===== config.mk =====
export PLATFORM = asap7
export DESIGN_NAME = traffic_phase_ctrl
export DESIGN_NICKNAME = d
export VERILOG_FILES = /design/src/rtl/traffic_phase_ctrl.sv
export SDC_FILE = /design/constraint.sdc
export NUM_CORES = 1
export LEC_CHECK = 0
export BUFFER_PORTS_ARGS = -buffer_cell BUFx4_ASAP7_75t_R
export CAP_MARGIN = 0
export CORE_AREA = 1.5 1.5 27.8 28
export CORNER = BC
export DETAILED_ROUTE_END_ITERATION = 12
export DIE_AREA = 0 0 29.3 29.5
export PLACE_DENSITY_LB_ADDON = 0.3
export RECOVER_POWER = 50
export SYNTH_ARGS = -nofsm -noshare
export SYNTH_HDL_FRONTEND = slang
export SYNTH_SLANG_ARGS = --single-unit

===== constraint.sdc =====
# times in ps, capacitances in fF
create_clock -name CLK -period 409 [get_ports CLK]
set_clock_uncertainty 15 [all_clocks]
set_input_delay 81.8 -clock CLK [delete_from_list [all_inputs] [get_ports CLK]]
set_output_delay 81.8 -clock CLK [all_outputs]
set_load 0.5 [all_outputs]

===== src/rtl/traffic_phase_ctrl.sv =====
// traffic_phase_ctrl: parametrised multi-signal traffic-light phase sequencer.
// Steps through N_PHASE green masks timed from a writable timing table. It
// inserts a yellow interval for signals that leave green. Vehicle sensors can
// force a priority phase and select a timing table. Pedestrian buttons shorten
// a running green. Lamp outputs are registered. CS pulses for one cycle on
// every lamp change.
module traffic_phase_ctrl #(
  parameter int TICK_DIV = 48_000_000,
  parameter int N_SIG    = 3,
  parameter int N_PHASE  = 5,
  parameter int N_TABLE  = 4,
  parameter int TW       = 8,
  parameter int YEL_S    = 3,
  parameter int PB_CUT   = 5,
  // green mask per phase, P(N_PHASE-1)..P0; bit i = signal i
  parameter logic [N_PHASE*N_SIG-1:0] PHASE_GREEN = {3'b001, 3'b010, 3'b100, 3'b000, 3'b011},
  // priority phase and timing table per sensor, S(N_SIG-1)..S0
  parameter logic [N_SIG*3-1:0]       PRIO_PHASE  = {3'd2, 3'd3, 3'd4},
  parameter logic [N_SIG*2-1:0]       SENS_TABLE  = {2'd1, 2'd3, 2'd2},
  // default timing table; entry [t][p] sits at bit offset (t*N_PHASE+p)*TW
  parameter logic [N_TABLE*N_PHASE*TW-1:0] T_INIT = {
    8'd12, 8'd54, 8'd27,  8'd3, 8'd17,   // D: P4..P0
    8'd48, 8'd14, 8'd27,  8'd3, 8'd17,   // C
    8'd12, 8'd14, 8'd110, 8'd3, 8'd3,    // B
    8'd24, 8'd27, 8'd55,  8'd3, 8'd17    // A
  }
) (
  input  logic             CLK,
  input  logic             RESET,
  input  logic [N_SIG-1:0] SENS,
  input  logic [N_SIG-1:0] PB,
  input  logic             CFG_WE,
  input  logic [1:0]       CFG_TAB,
  input  logic [2:0]       CFG_PH,
  input  logic [TW-1:0]    CFG_DATA,
  output logic [N_SIG-1:0] LG,
  output logic [N_SIG-1:0] LY,
  output logic [N_SIG-1:0] LR,
  output logic [N_SIG-1:0] CS,
  output logic [2:0]       PHASE,
  output logic [1:0]       TABLE
);

  typedef enum logic {RUN, YEL} state_t;

  localparam int            PW       = (TICK_DIV > 1) ? $clog2(TICK_DIV) : 1;
  localparam logic [TW-1:0] PB_CUT_T = TW'(PB_CUT);
  localparam logic [TW-1:0] YEL_T    = TW'(YEL_S);

  function automatic logic [N_SIG-1:0] green_of(input logic [2:0] p);
    return PHASE_GREEN[int'(p)*N_SIG +: N_SIG];
  endfunction

  // A stored time of zero would underflow the down-counter, so it runs as 1 s.
  function automatic logic [TW-1:0] nz(input logic [TW-1:0] t);
    return (t == '0) ? TW'(1) : t;
  endfunction

  logic [PW-1:0]    presc_q;
  logic             tick;
  logic [TW-1:0]    tbl [N_TABLE][N_PHASE];

  state_t           state_q, state_d;
  logic [2:0]       phase_q, phase_d, np_q, np_d, np_c;
  logic [1:0]       table_q, table_d, nt_q, nt_d, nt_c;
  logic [TW-1:0]    timer_q, timer_d;
  logic [N_SIG-1:0] lg_q, lg_d, ly_q, ly_d, lr_q, lr_d, cs_q, cs_d;
  logic [N_SIG-1:0] req_q, req_d, pb_q, pb_rise, leave;
  logic             cut;

  assign tick    = (presc_q == PW'(TICK_DIV - 1));
  assign pb_rise = PB & ~pb_q;

  assign LG    = lg_q;
  assign LY    = ly_q;
  assign LR    = lr_q;
  assign CS    = cs_q;
  assign PHASE = phase_q;
  assign TABLE = table_q;

  // Free-running prescaler producing a one-cycle tick every TICK_DIV cycles.
  always_ff @(posedge CLK) begin
    // NOTE: sequential state uses non-blocking (<=) so every flop samples
    // pre-edge values regardless of statement order.
    if (RESET) presc_q <= '0;
    else       presc_q <= tick ? '0 : presc_q + PW'(1);
  end

  // Timing table: restored on reset, written by the config port when in range.
  always_ff @(posedge CLK) begin
    // NOTE: this memory is reset on purpose because reset must restore the
    // default timings; plain data RAMs normally carry no reset.
    if (RESET) begin
      for (int t = 0; t < N_TABLE; t++)
        for (int p = 0; p < N_PHASE; p++)
          tbl[t][p] <= T_INIT[(t*N_PHASE + p)*TW +: TW];
    end else if (CFG_WE && int'(CFG_TAB) < N_TABLE && int'(CFG_PH) < N_PHASE) begin
      tbl[CFG_TAB][CFG_PH] <= CFG_DATA;
    end
  end

  // Next phase/table if the running phase ended now, and who leaves green.
  always_comb begin
    // NOTE: every combinational output gets a default first so no path can
    // leave it unassigned and infer a latch; blocking (=) is correct here.
    np_c = (phase_q == 3'(N_PHASE - 1)) ? 3'd0 : phase_q + 3'd1;
    nt_c = table_q;
    if (SENS == '0) begin
      nt_c = 2'd0;
    end else if ($onehot(SENS)) begin
      for (int i = 0; i < N_SIG; i++) begin
        if (SENS[i] && PRIO_PHASE[i*3 +: 3] != phase_q) begin
          np_c = PRIO_PHASE[i*3 +: 3];
          nt_c = SENS_TABLE[i*2 +: 2];
        end
      end
    end
    leave = green_of(phase_q) & ~green_of(np_c);
  end

  // FSM next state, timer, lamps, button requests and change pulses.
  always_comb begin
    state_d = state_q;
    phase_d = phase_q;
    table_d = table_q;
    timer_d = timer_q;
    np_d    = np_q;
    nt_d    = nt_q;
    lg_d    = lg_q;
    ly_d    = ly_q;
    lr_d    = lr_q;
    cut     = (|((req_q | pb_rise) & lg_q)) && (timer_q > PB_CUT_T);

    case (state_q)
      RUN: begin
        if (tick && timer_q == TW'(1)) begin
          if (leave != '0) begin
            state_d = YEL;
            timer_d = YEL_T;
            np_d    = np_c;
            nt_d    = nt_c;
            lg_d    = green_of(phase_q) & ~leave;
            ly_d    = leave;
            lr_d    = ~green_of(phase_q);
          end else begin
            phase_d = np_c;
            table_d = nt_c;
            timer_d = nz(tbl[nt_c][np_c]);
            lg_d    = green_of(np_c);
            ly_d    = '0;
            lr_d    = ~green_of(np_c);
          end
        end else if (cut) begin
          timer_d = PB_CUT_T;
        end else if (tick) begin
          timer_d = timer_q - TW'(1);
        end
      end
      YEL: begin
        if (tick && timer_q == TW'(1)) begin
          state_d = RUN;
          phase_d = np_q;
          table_d = nt_q;
          timer_d = nz(tbl[nt_q][np_q]);
          lg_d    = green_of(np_q);
          ly_d    = '0;
          lr_d    = ~green_of(np_q);
        end else if (tick) begin
          timer_d = timer_q - TW'(1);
        end
      end
    endcase

    // A request is served once its signal stops being green; a new press wins.
    req_d = (req_q & ~(lg_q & ~lg_d)) | pb_rise;
    cs_d  = (lg_q ^ lg_d) | (ly_q ^ ly_d) | (lr_q ^ lr_d);
  end

  // Controller state register.
  always_ff @(posedge CLK) begin
    if (RESET) begin
      state_q <= RUN;
      phase_q <= '0;
      table_q <= '0;
      np_q    <= '0;
      nt_q    <= '0;
      timer_q <= nz(T_INIT[TW-1:0]);
      lg_q    <= green_of(3'd0);
      ly_q    <= '0;
      lr_q    <= ~green_of(3'd0);
      cs_q    <= '0;
      req_q   <= '0;
      pb_q    <= '0;
    end else begin
      state_q <= state_d;
      phase_q <= phase_d;
      table_q <= table_d;
      np_q    <= np_d;
      nt_q    <= nt_d;
      timer_q <= timer_d;
      lg_q    <= lg_d;
      ly_q    <= ly_d;
      lr_q    <= lr_d;
      cs_q    <= cs_d;
      req_q   <= req_d;
      pb_q    <= PB;
    end
  end

endmodule

==> metrics, run 1 <==
Worst-path clk slew 16 ps; sequential fraction of the synthesis area 0.329; Final Max Tran Viols 0; CTS tree done; DP Wirelength 4.04 mm; status finished clean; synthesized area 205 um2; period utilization 0.937; TNS Setup 0 ps; Num CTS Buffers 15; Antenna Cells 0; Hold Vio Cnt, Final 0; Mapped Avg Cell Area around 0.12 um2; Endpoint, Worst Hold pb_q[2]; end of the worst register-to-register path presc_q[25]; CTS Sinks about 230; Initial DRC Count 348; worst hold start PB[2]; dominant cell type by area after synthesis DFFHQNx1; Critical Path AT 428 ps; crit-path max FO 5; Hold Path Depth 2; Max Cap Viol 0; Die Area slightly below 900 um2; # nets final 1683; die width approximately 29 um; Residual DRC 0; postcts setup bufs 0; Critical Path Source Type flop; PwrDens 8210 mW/mm2; Worst R2R Start presc_q[1]; fin crit period 383 ps; RSZ-0062 raised after global routing false; Placed Area around 210 um2; Final Non-Filler Cells 1911; ys async rst share 0; Synth Register Bits approximately 230; DRT Wirelength 5.60 mm; worst path required time 454 ps; GP Congestion 0.613; Hold-fix buffers, CTS 0; count leader, synth DFFHQNx1; maximum clock rate 2610 MHz; Syn Inst Count around 1700; DRT M2 WL 2.42 mm; synth warn 1; FF-to-FF path depth 10; WL M4 around 490 um; area share of the largest cell type after synthesis 0.329; Die Height 29.5 um; CTS Root Cell BUFx8; Max clock buf depth 3; Worst-Skew Late Latency 66 ps; # port buffers 38; crit path capture type flop; vias in the first global route 13200; Cell Rows 97; CTS HTree Levels 1; I/O Pins 39; global route overflow 0; Initial Util 0.298; M3 wire length 2.63 mm; cell area after layout 216 um2; reg2reg setup slack around 26 ps; Total GRT Usage 0.0748; Synth cell types 40; ranking of synthesized cells by area DFFHQNx1 33%, OA21x2 8.4%, AO21x1 6.6%; Syn Nets approximately 1700; DR WL/cell between 2 and 3 um; largest net degree at the start of global routing 91; vias per cell 8.16; Setup CP Type flop to flop; Post-synth top cells 231 x DFFHQNx1, 168 x OA21x2, 164 x INVx1; relative slew slack 0.316; First-pass DRT Iterations 4; actual slew at the worst max-slew pin 219 ps; global-route wire length before repair 8.10 mm; routed via count 15600; # setup viols final 0; final core utilization 0.314; fraction of layout instances using a drive strength above 1 0.363; ys flop type DFFHQNx1; Core Area 687 um2; placed insts between 1500 and 2000; maximum VDD drop around 4200 uV; Area Overhead vs Synth 5.52%; min-delay worst type input port to flop; post-CTS sizing 0; Final ANT Viol Nets 0; Static Leak 153 nW
[where the power goes]
| part | internal (mW) | total, mW | switching, mW |
|---|---|---|---|
| logic | 0.0912 | 0.208 | 0.117 |
| clock network | 0.370 | 0.693 | 0.323 |
| registers | 0.863 | 0.872 | 0.00915 |
[layout by cell type, fill, tap and decap left out, drive strengths merged, types with 11 or more instances in the layout]
master / n
AND2: 121
AND3: 61
AND4: 13
AO21: 154
AO221: 12
AOI21: 13
AOI211: 12
BUF: 102
DFFHQN: 231
INV: 169
NAND2: 130
NOR2: 54
OA21: 168
OA211: 100
OA22: 15
OA31: 11
OAI21: 77
OR2: 31
OR3: 101
OR4: 13
XNOR2: 18
[worst max-delay path, stage by stage (launching register included)]
cell and delay, ps:
DFFHQNx1 48, OR4x2 35, OR5x1 44, OR4x2 40, OR3x2 30, OR3x2 31, OR4x2 37, OR2x6 22
OR4x2 33, XOR2x2 25, AND2x2 14
[kinds of logic (layout without fill, tap and decap cells)]
logic type	count (synthesis)	in the layout	synth area share
buffers and inverters	296	271	0.0819
xor gates and xnor gates	28	28	0.0219
DFF	231	231	0.329
and+or+nand+nor	542	542	0.239
AOI/OAI and AO/OA	596	596	0.327
[layout make-up]
type                            instances  area (um2)
Multi-Input combinational cell       1166         120
Sequential cell                       231        67.4
Timing Repair Buffer                   81        7.93
Clock inverter                          3       0.321
Clock buffer                           21        5.38
Fill cell                            3127         471
Tap cell                              243        7.09
Inverter                              166        7.29
[layer usage]
layer	vias to the layer above	part of all wire	track usage
M1	5792	-	-
M5	0	0.011	0.00709
M7	-	0	0
M6	0	0	0
M3	899	0.47	0.148
M2	8861	0.43	0.192
M4	44	0.087	0.0159
[through the flow]
| stage | setup WS (ps) | hold slack [ps] | total power [mW] |
|---|---|---|---|
| final | 25.6 | 20.3 | 1.77 |
| after detailed placement | 18.7 | 25.3 | 1.11 |
| after floorplan | 15.2 | 24.0 | 1.07 |
| after global routing | 18.4 | 13.4 | 1.81 |
| after CTS | 27.5 | 15.4 | 1.78 |
| after global placement | 19.0 | 25.4 | 1.11 |
[flip-flops by register name, summed over array words and instances (netlist names), named ones only]
name,count
CS,3
LG,3
LR,3
LY,3
PHASE,3
TABLE,2
np_q,3
nt_q,2
pb_q,3
presc_q,26
req_q,3
state_q,1
tbl,160
timer_q,8
[how the worst max path moves through the flow]
stage	depth (start not counted)	startpoint	endpoint	slack, ps
global placement	12	SENS[1]	timer_q[0]	19
CTS	10	presc_q[1]	presc_q[25]	27
finish	10	presc_q[1]	presc_q[25]	26
floorplan	14	SENS[1]	timer_q[0]	15
detailed placement	11	SENS[1]	timer_q[0]	19
global route	10	presc_q[4]	presc_q[25]	18
No activity file was read; power rests on OpenSTA's default activity.
==> inputs of run 2 (changes only) <==
==> constraint.sdc (replaced) <==
# times in ps, capacitances in fF
create_clock -name CLK -period 470 [get_ports CLK]
set_clock_uncertainty 15 [all_clocks]
set_input_delay 94 -clock CLK [delete_from_list [all_inputs] [get_ports CLK]]
set_output_delay 94 -clock CLK [all_outputs]
set_load 0.5 [all_outputs]
==> run 2 against run 1 <==
  * Worst hold slack improved by 5.3 ps
  * Sequential power fell by 13%
  * Clock power down 9.7%
  * Final cell count is 1.3% lower
  * Largest cell class unchanged
==> metrics, run 2 (synthesized netlist as in run 1, its figures left out) <==
status finished clean; routed via count 15400 (-1.3%); Setup CP Type flop to flop; maximum clock rate 2470 MHz (-5.2%); crit-path max FO 25 (+20); Hold Vio Cnt, Final 0 (unchanged); # setup viols final 0 (unchanged); TNS Setup 0 ps (unchanged); Residual DRC 0 (unchanged); # port buffers 38 (unchanged); die width 29.3 um (unchanged); Critical Path Source Type flop; vias in the first global route 13000 (-1.5%); M4 usage 0.0147 (-0.00119); placed insts 1863 (-1.3%); Clk pwr share 0.400 (+0.009); Antenna Cells 0 (unchanged); Worst-path clk slew 14 ps (about the same); GP Congestion 0.623 (+1.5%); Hold-fix buffers, CTS 0 (unchanged); Num CTS Buffers 15 (unchanged); relative slew slack 0.215 (-0.101); actual slew at the worst max-slew pin 251 ps (+32.4 ps); cell area after layout 214 um2 (-0.94%); Worst-Skew Late Latency 66 ps (about the same); Final Max Tran Viols 0 (unchanged); global-route wire length before repair 8.03 mm (-0.84%); Hold Path Depth 1 (-1); crit path capture type flop; period utilization 0.861 (-0.0768); maximum VDD drop 4750 uV (+13%); PwrDens 7310 mW/mm2 (-11%); post-CTS sizing 0 (unchanged); CTS Sinks 231 (unchanged); Die Area 864 um2 (unchanged); register area 67.4 um2 (unchanged); Internal 1.18 mW (-11%); multi-input logic area 120 um2 (unchanged); DR WL/cell 2.93 um (about the same); min-delay worst type flop to flop; Placed Area 208 um2 (-1.1%); final core utilization 0.311 (-0.00295); M3 usage 0.145 (-0.00273); vias per cell 8.16 (about the same); Final ANT Viol Nets 0 (unchanged); global route overflow 0 (unchanged); number of fill cells 3118 (-0.29%); max reg flops 160 (unchanged); Die Height 29.5 um (unchanged); CTS Root Cell BUFx8; Area Overhead vs Synth 4.52%; Critical Path AT 448 ps (+20 ps); Initial DRC Count 482 (+39%); postcts setup bufs 0 (unchanged); part of the power in combinational logic 0.114 (-0.003); CTS tree done; Final Non-Filler Cells 1887 (-1.3%); DRT Wirelength 5.53 mm (-1.2%); RSZ-0062 raised after global routing false; Max Cap Viol 0 (unchanged); First-pass DRT Iterations 4 (unchanged); Static Leak 150 nW (-1.9%); CTS HTree Levels 1 (unchanged); FF-to-FF path depth 11 (+1); Total GRT Usage 0.0742 (-0.000633); pre-CTS setup slack 30.2 ps (+11.6 ps); fraction of layout instances using a drive strength above 1 0.353 (-0.00930); M2 Track Usage GR 0.192 (+0.000243); Max clock buf depth 3 (unchanged); largest net degree at the start of global routing 91 (unchanged); fin worst setup slack 65.6 ps (+39.9 ps); Initial Util 0.298 (unchanged); most frequent cells in the layout 229 x DFFHQNx1, 168 x OA21x2, 164 x INVx1, 154 x AO21x1, 130 x NAND2x1; Core Area 687 um2 (unchanged); sw frac 0.246 (-0.00746); GRT busiest layer M2; fin crit period 404 ps (+21.1 ps); Cell Rows 97 (unchanged); Largest regs tbl (160), presc_q (26), timer_q (8); Psw 0.384 mW (-14%); DP Wirelength 3.91 mm (-3.2%); worst path required time 513 ps (+60 ps); Sequential Power Share 0.486 (-0.006); I/O Pins 39 (unchanged); Largest Register tbl; # nets final 1659 (-1.4%); commonest non-fill, non-tap cell in the layout DFFHQNx1
run 2: power by group through the flow:
stage	combinational, mW	clock [mW]	sequential, mW
after floorplan	0.151	0	0.783
after global placement	0.175	0	0.785
after detailed placement	0.176	0	0.785
after CTS	0.177	0.631	0.761
after global routing	0.184	0.652	0.760
final	0.177	0.626	0.760
run 2: layout make-up:
type                       instances  share of cell area
inverter                         166              0.0341
clock buffer                      24              0.0279
sequential                       231               0.315
multi-input combinational       1166               0.563
tap                              243              0.0331
timing repair buffer              57              0.0264
run 2: final timing paths:
kind / from / to / slack [ps]
setup / recovery: PHASE[0] / timer_q[0] / 66
hold / removal: TABLE[1] / TABLE[1] / 26
setup reg to reg: PHASE[0] / timer_q[0] / 66
hold reg to reg: TABLE[1] / TABLE[1] / 26
run 2: metrics by stage:
step | hold slack [ps] | total power [mW]
after detailed placement | 25.2 | 0.961
final | 25.6 | 1.56
after global placement | 25.4 | 0.960
after CTS | 26.1 | 1.57
after floorplan | 24.0 | 0.934
after global routing | 28.4 | 1.60
run 2: critical path: stages (launching register included):
cell      delay, ps
DFFHQNx1         72
XNOR2x2          35
OR3x1            39
AO22x2           52
BUFx3            34
AND2x2           19
OR3x1            19
OA211x2          25
OA211x2          26
OA22x2           20
AND4x1           14
AO21x1           15
run 2: layer usage:
metal,routed length [um],vias up
M1,-,5744
M2,2390,8695
M3,2610,890
M4,466,65
M5,75,0
M6,0,0
M7,0,-
==> inputs of run 3 (changes only) <==
--- a/config.mk
+++ b/config.mk
@@ -5,12 +5,12 @@
 export SDC_FILE = /design/constraint.sdc
 export NUM_CORES = 1
 export LEC_CHECK = 0
-export BUFFER_PORTS_ARGS = -buffer_cell BUFx4_ASAP7_75t_R
 export CAP_MARGIN = 0
 export CORE_AREA = 1.5 1.5 27.8 28
 export CORNER = BC
 export DETAILED_ROUTE_END_ITERATION = 12
 export DIE_AREA = 0 0 29.3 29.5
+export DONT_BUFFER_PORTS = 1
 export PLACE_DENSITY_LB_ADDON = 0.3
 export RECOVER_POWER = 50
 export SYNTH_ARGS = -nofsm -noshare
==> run 3 against run 2 <==
  * Die area unchanged
  * Register-to-register slack got worse by 5 ps
  * Largest cell class unchanged
  * Sequential share of layout area increased by 0.72 points
  * Non-clock buffer count decreased by 44
  * Via count decreased by 0.58%
  * Flip-flop and latch count unchanged
  * Count of clock-buffer cells in the layout decreased by 3
  * Maximum frequency decreased by 1.2%
  * Combinational power decreased by 15%
  * Sequential power about the same
==> metrics, run 3 (synthesized netlist as in run 1, its figures left out) <==
final core utilization 0.304 (-0.00692); maximum clock rate 2440 MHz (-1.2%); # setup viols final 0 (unchanged); FF-to-FF path depth 11 (unchanged); Static Leak 145 nW (-3.1%); vias in the first global route 12900 (-1.0%); min-delay worst type input port to flop; commonest non-fill, non-tap cell in the layout DFFHQNx1; Core Area 687 um2 (unchanged); critical path's slowest cell DFFHQNx1; Largest Register tbl; worst path cell trace XNOR2x2, OR3x1, AOI22x1, BUFx6f, AND2x2, AO21x1, OA22x2, AND4x1, OA22x2, AND4x1, AO21x1; postcts setup bufs 0 (unchanged); largest net degree at the start of global routing 142 (+56%); Worst-path clk slew 14 ps (about the same); status finished clean; Critical Path Source Type flop; CTS Sinks 231 (unchanged); end of the worst register-to-register path timer_q[0]; Hold Path Depth 1 (unchanged); Critical Path AT 450 ps (+2 ps); RSZ-0062 raised after global routing false; DRT M2 WL 2.34 mm (-2.1%); M3 wire length 2.61 mm (+0.35%); Antenna Cells 0 (unchanged); CTS Root Cell BUFx8; Die Height 29.5 um (unchanged); Setup CP Type flop to flop; crit-path max FO 68 (+170%); Max clock buf depth 3 (unchanged); DP Wirelength 3.78 mm (-3.2%); period utilization 0.871 (+0.0105); Final Max Tran Viols 0 (unchanged); Endpoint, Worst Hold pb_q[2]; actual slew at the worst max-slew pin 279 ps (+27.6 ps); Cell Rows 97 (unchanged); top cell family by delay on the critical path simple AND/OR/NAND/NOR gates; Total GRT Usage 0.0741 (-0.000101); TNS Setup 0 ps (unchanged); global route overflow 0 (unchanged); Bufs and invs on worst path 1 (unchanged); worst path required time 511 ps (-3 ps); Area Overhead vs Synth 2.20%; Worst R2R Start PHASE[0]; routed via count 15300 (-0.58%); crit path capture type flop; number of fill cells 3099 (-0.61%); Initial Util 0.298 (unchanged); Residual DRC 0 (unchanged); Setup crit start PHASE[0]; Num CTS Buffers 15 (unchanged); die width 29.3 um (unchanged); worst hold start PB[2]; relative slew slack 0.128 (-0.0864); Hold Vio Cnt, Final 0 (unchanged); GP Congestion 0.593 (-4.8%); I/O Pins 39 (unchanged); PwrDens 7180 mW/mm2 (-1.7%); First-pass DRT Iterations 4 (unchanged); # port buffers 0 (-100%); Worst-Skew Late Latency 67 ps (about the same); reg2reg setup slack 61 ps (-5 ps); uppermost layer routed M5; Final ANT Viol Nets 0 (unchanged); DR WL/cell 3.02 um (+2.9%); DRT Wirelength 5.56 mm (+0.40%); # nets final 1615 (-2.7%); CTS tree done; CTS HTree Levels 1 (unchanged); Hold-fix buffers, CTS 0 (unchanged); Initial DRC Count 396 (-18%); WL M4 523 um (+12%); max reg flops 160 (unchanged); post-CTS sizing 0 (unchanged); global-route wire length before repair 8.01 mm (-0.17%); Die Area 864 um2 (unchanged); vias per cell 8.31 (+1.9%); Largest regs tbl (160), presc_q (26), timer_q (8); fraction of layout instances using a drive strength above 1 0.335 (-0.0182); fin crit period 409 ps (+4.92 ps); most frequent cells in the layout 229 x DFFHQNx1, 168 x OA21x2, 164 x INVx1, 154 x AO21x1, 130 x NAND2x1; slowest stage delay, CP 72 ps (about the same); maximum VDD drop 3770 uV (-21%); Max Cap Viol 0 (unchanged)
==> run 3: layout make-up <==
class	instances	area, um2	share of cell area
timing repair buffer	13	1.36	0.00648
sequential	231	67.4	0.322
inverter	166	7.29	0.0349
clock inverter	2	0.233	0.00112
clock buffer	21	5.26	0.0252
tap	243	7.09	0.0339
multi-input combinational	1166	120	0.576
==> run 3: how the worst max path moves through the flow <==
| stage | slack, ps | cells after the start | end |
|---|---|---|---|
| final | 61 | 11 | timer_q[0] |
| after global routing | 57 | 11 | timer_q[0] |
| after CTS | 73 | 10 | timer_q[0] |
| after detailed placement | 67 | 11 | timer_q[0] |
| after global placement | 68 | 11 | timer_q[0] |
| after floorplan | 64 | 14 | timer_q[0] |
==> run 3: where the power goes <==
part	internal, mW	switching (mW)
sequential	0.751	0.00786
clock	0.312	0.280
combinational	0.0718	0.0790
==> run 3: through the flow <==
stage	instance area [um2]	total power [mW]	hold slack, ps	std cells	setup slack, ps
2_1_floorplan	205	0.934	24.0	1693	64.0
3_3_place_gp	204	0.932	25.7	1819	68.2
3_5_place_dp	204	0.932	25.3	1819	66.7
4_1_cts	209	1.51	10.6	1842	73.2
5_1_grt	209	1.53	10.6	1842	56.8
6_report	209	1.50	15.3	1842	60.6
==> run 3: routing by layer <==
layer,track usage,up-vias
M2,0.186,8692
M4,0.0186,62
M3,0.147,896
M5,0.00824,0
M1,-,5655
M6,0,0
M7,0,-
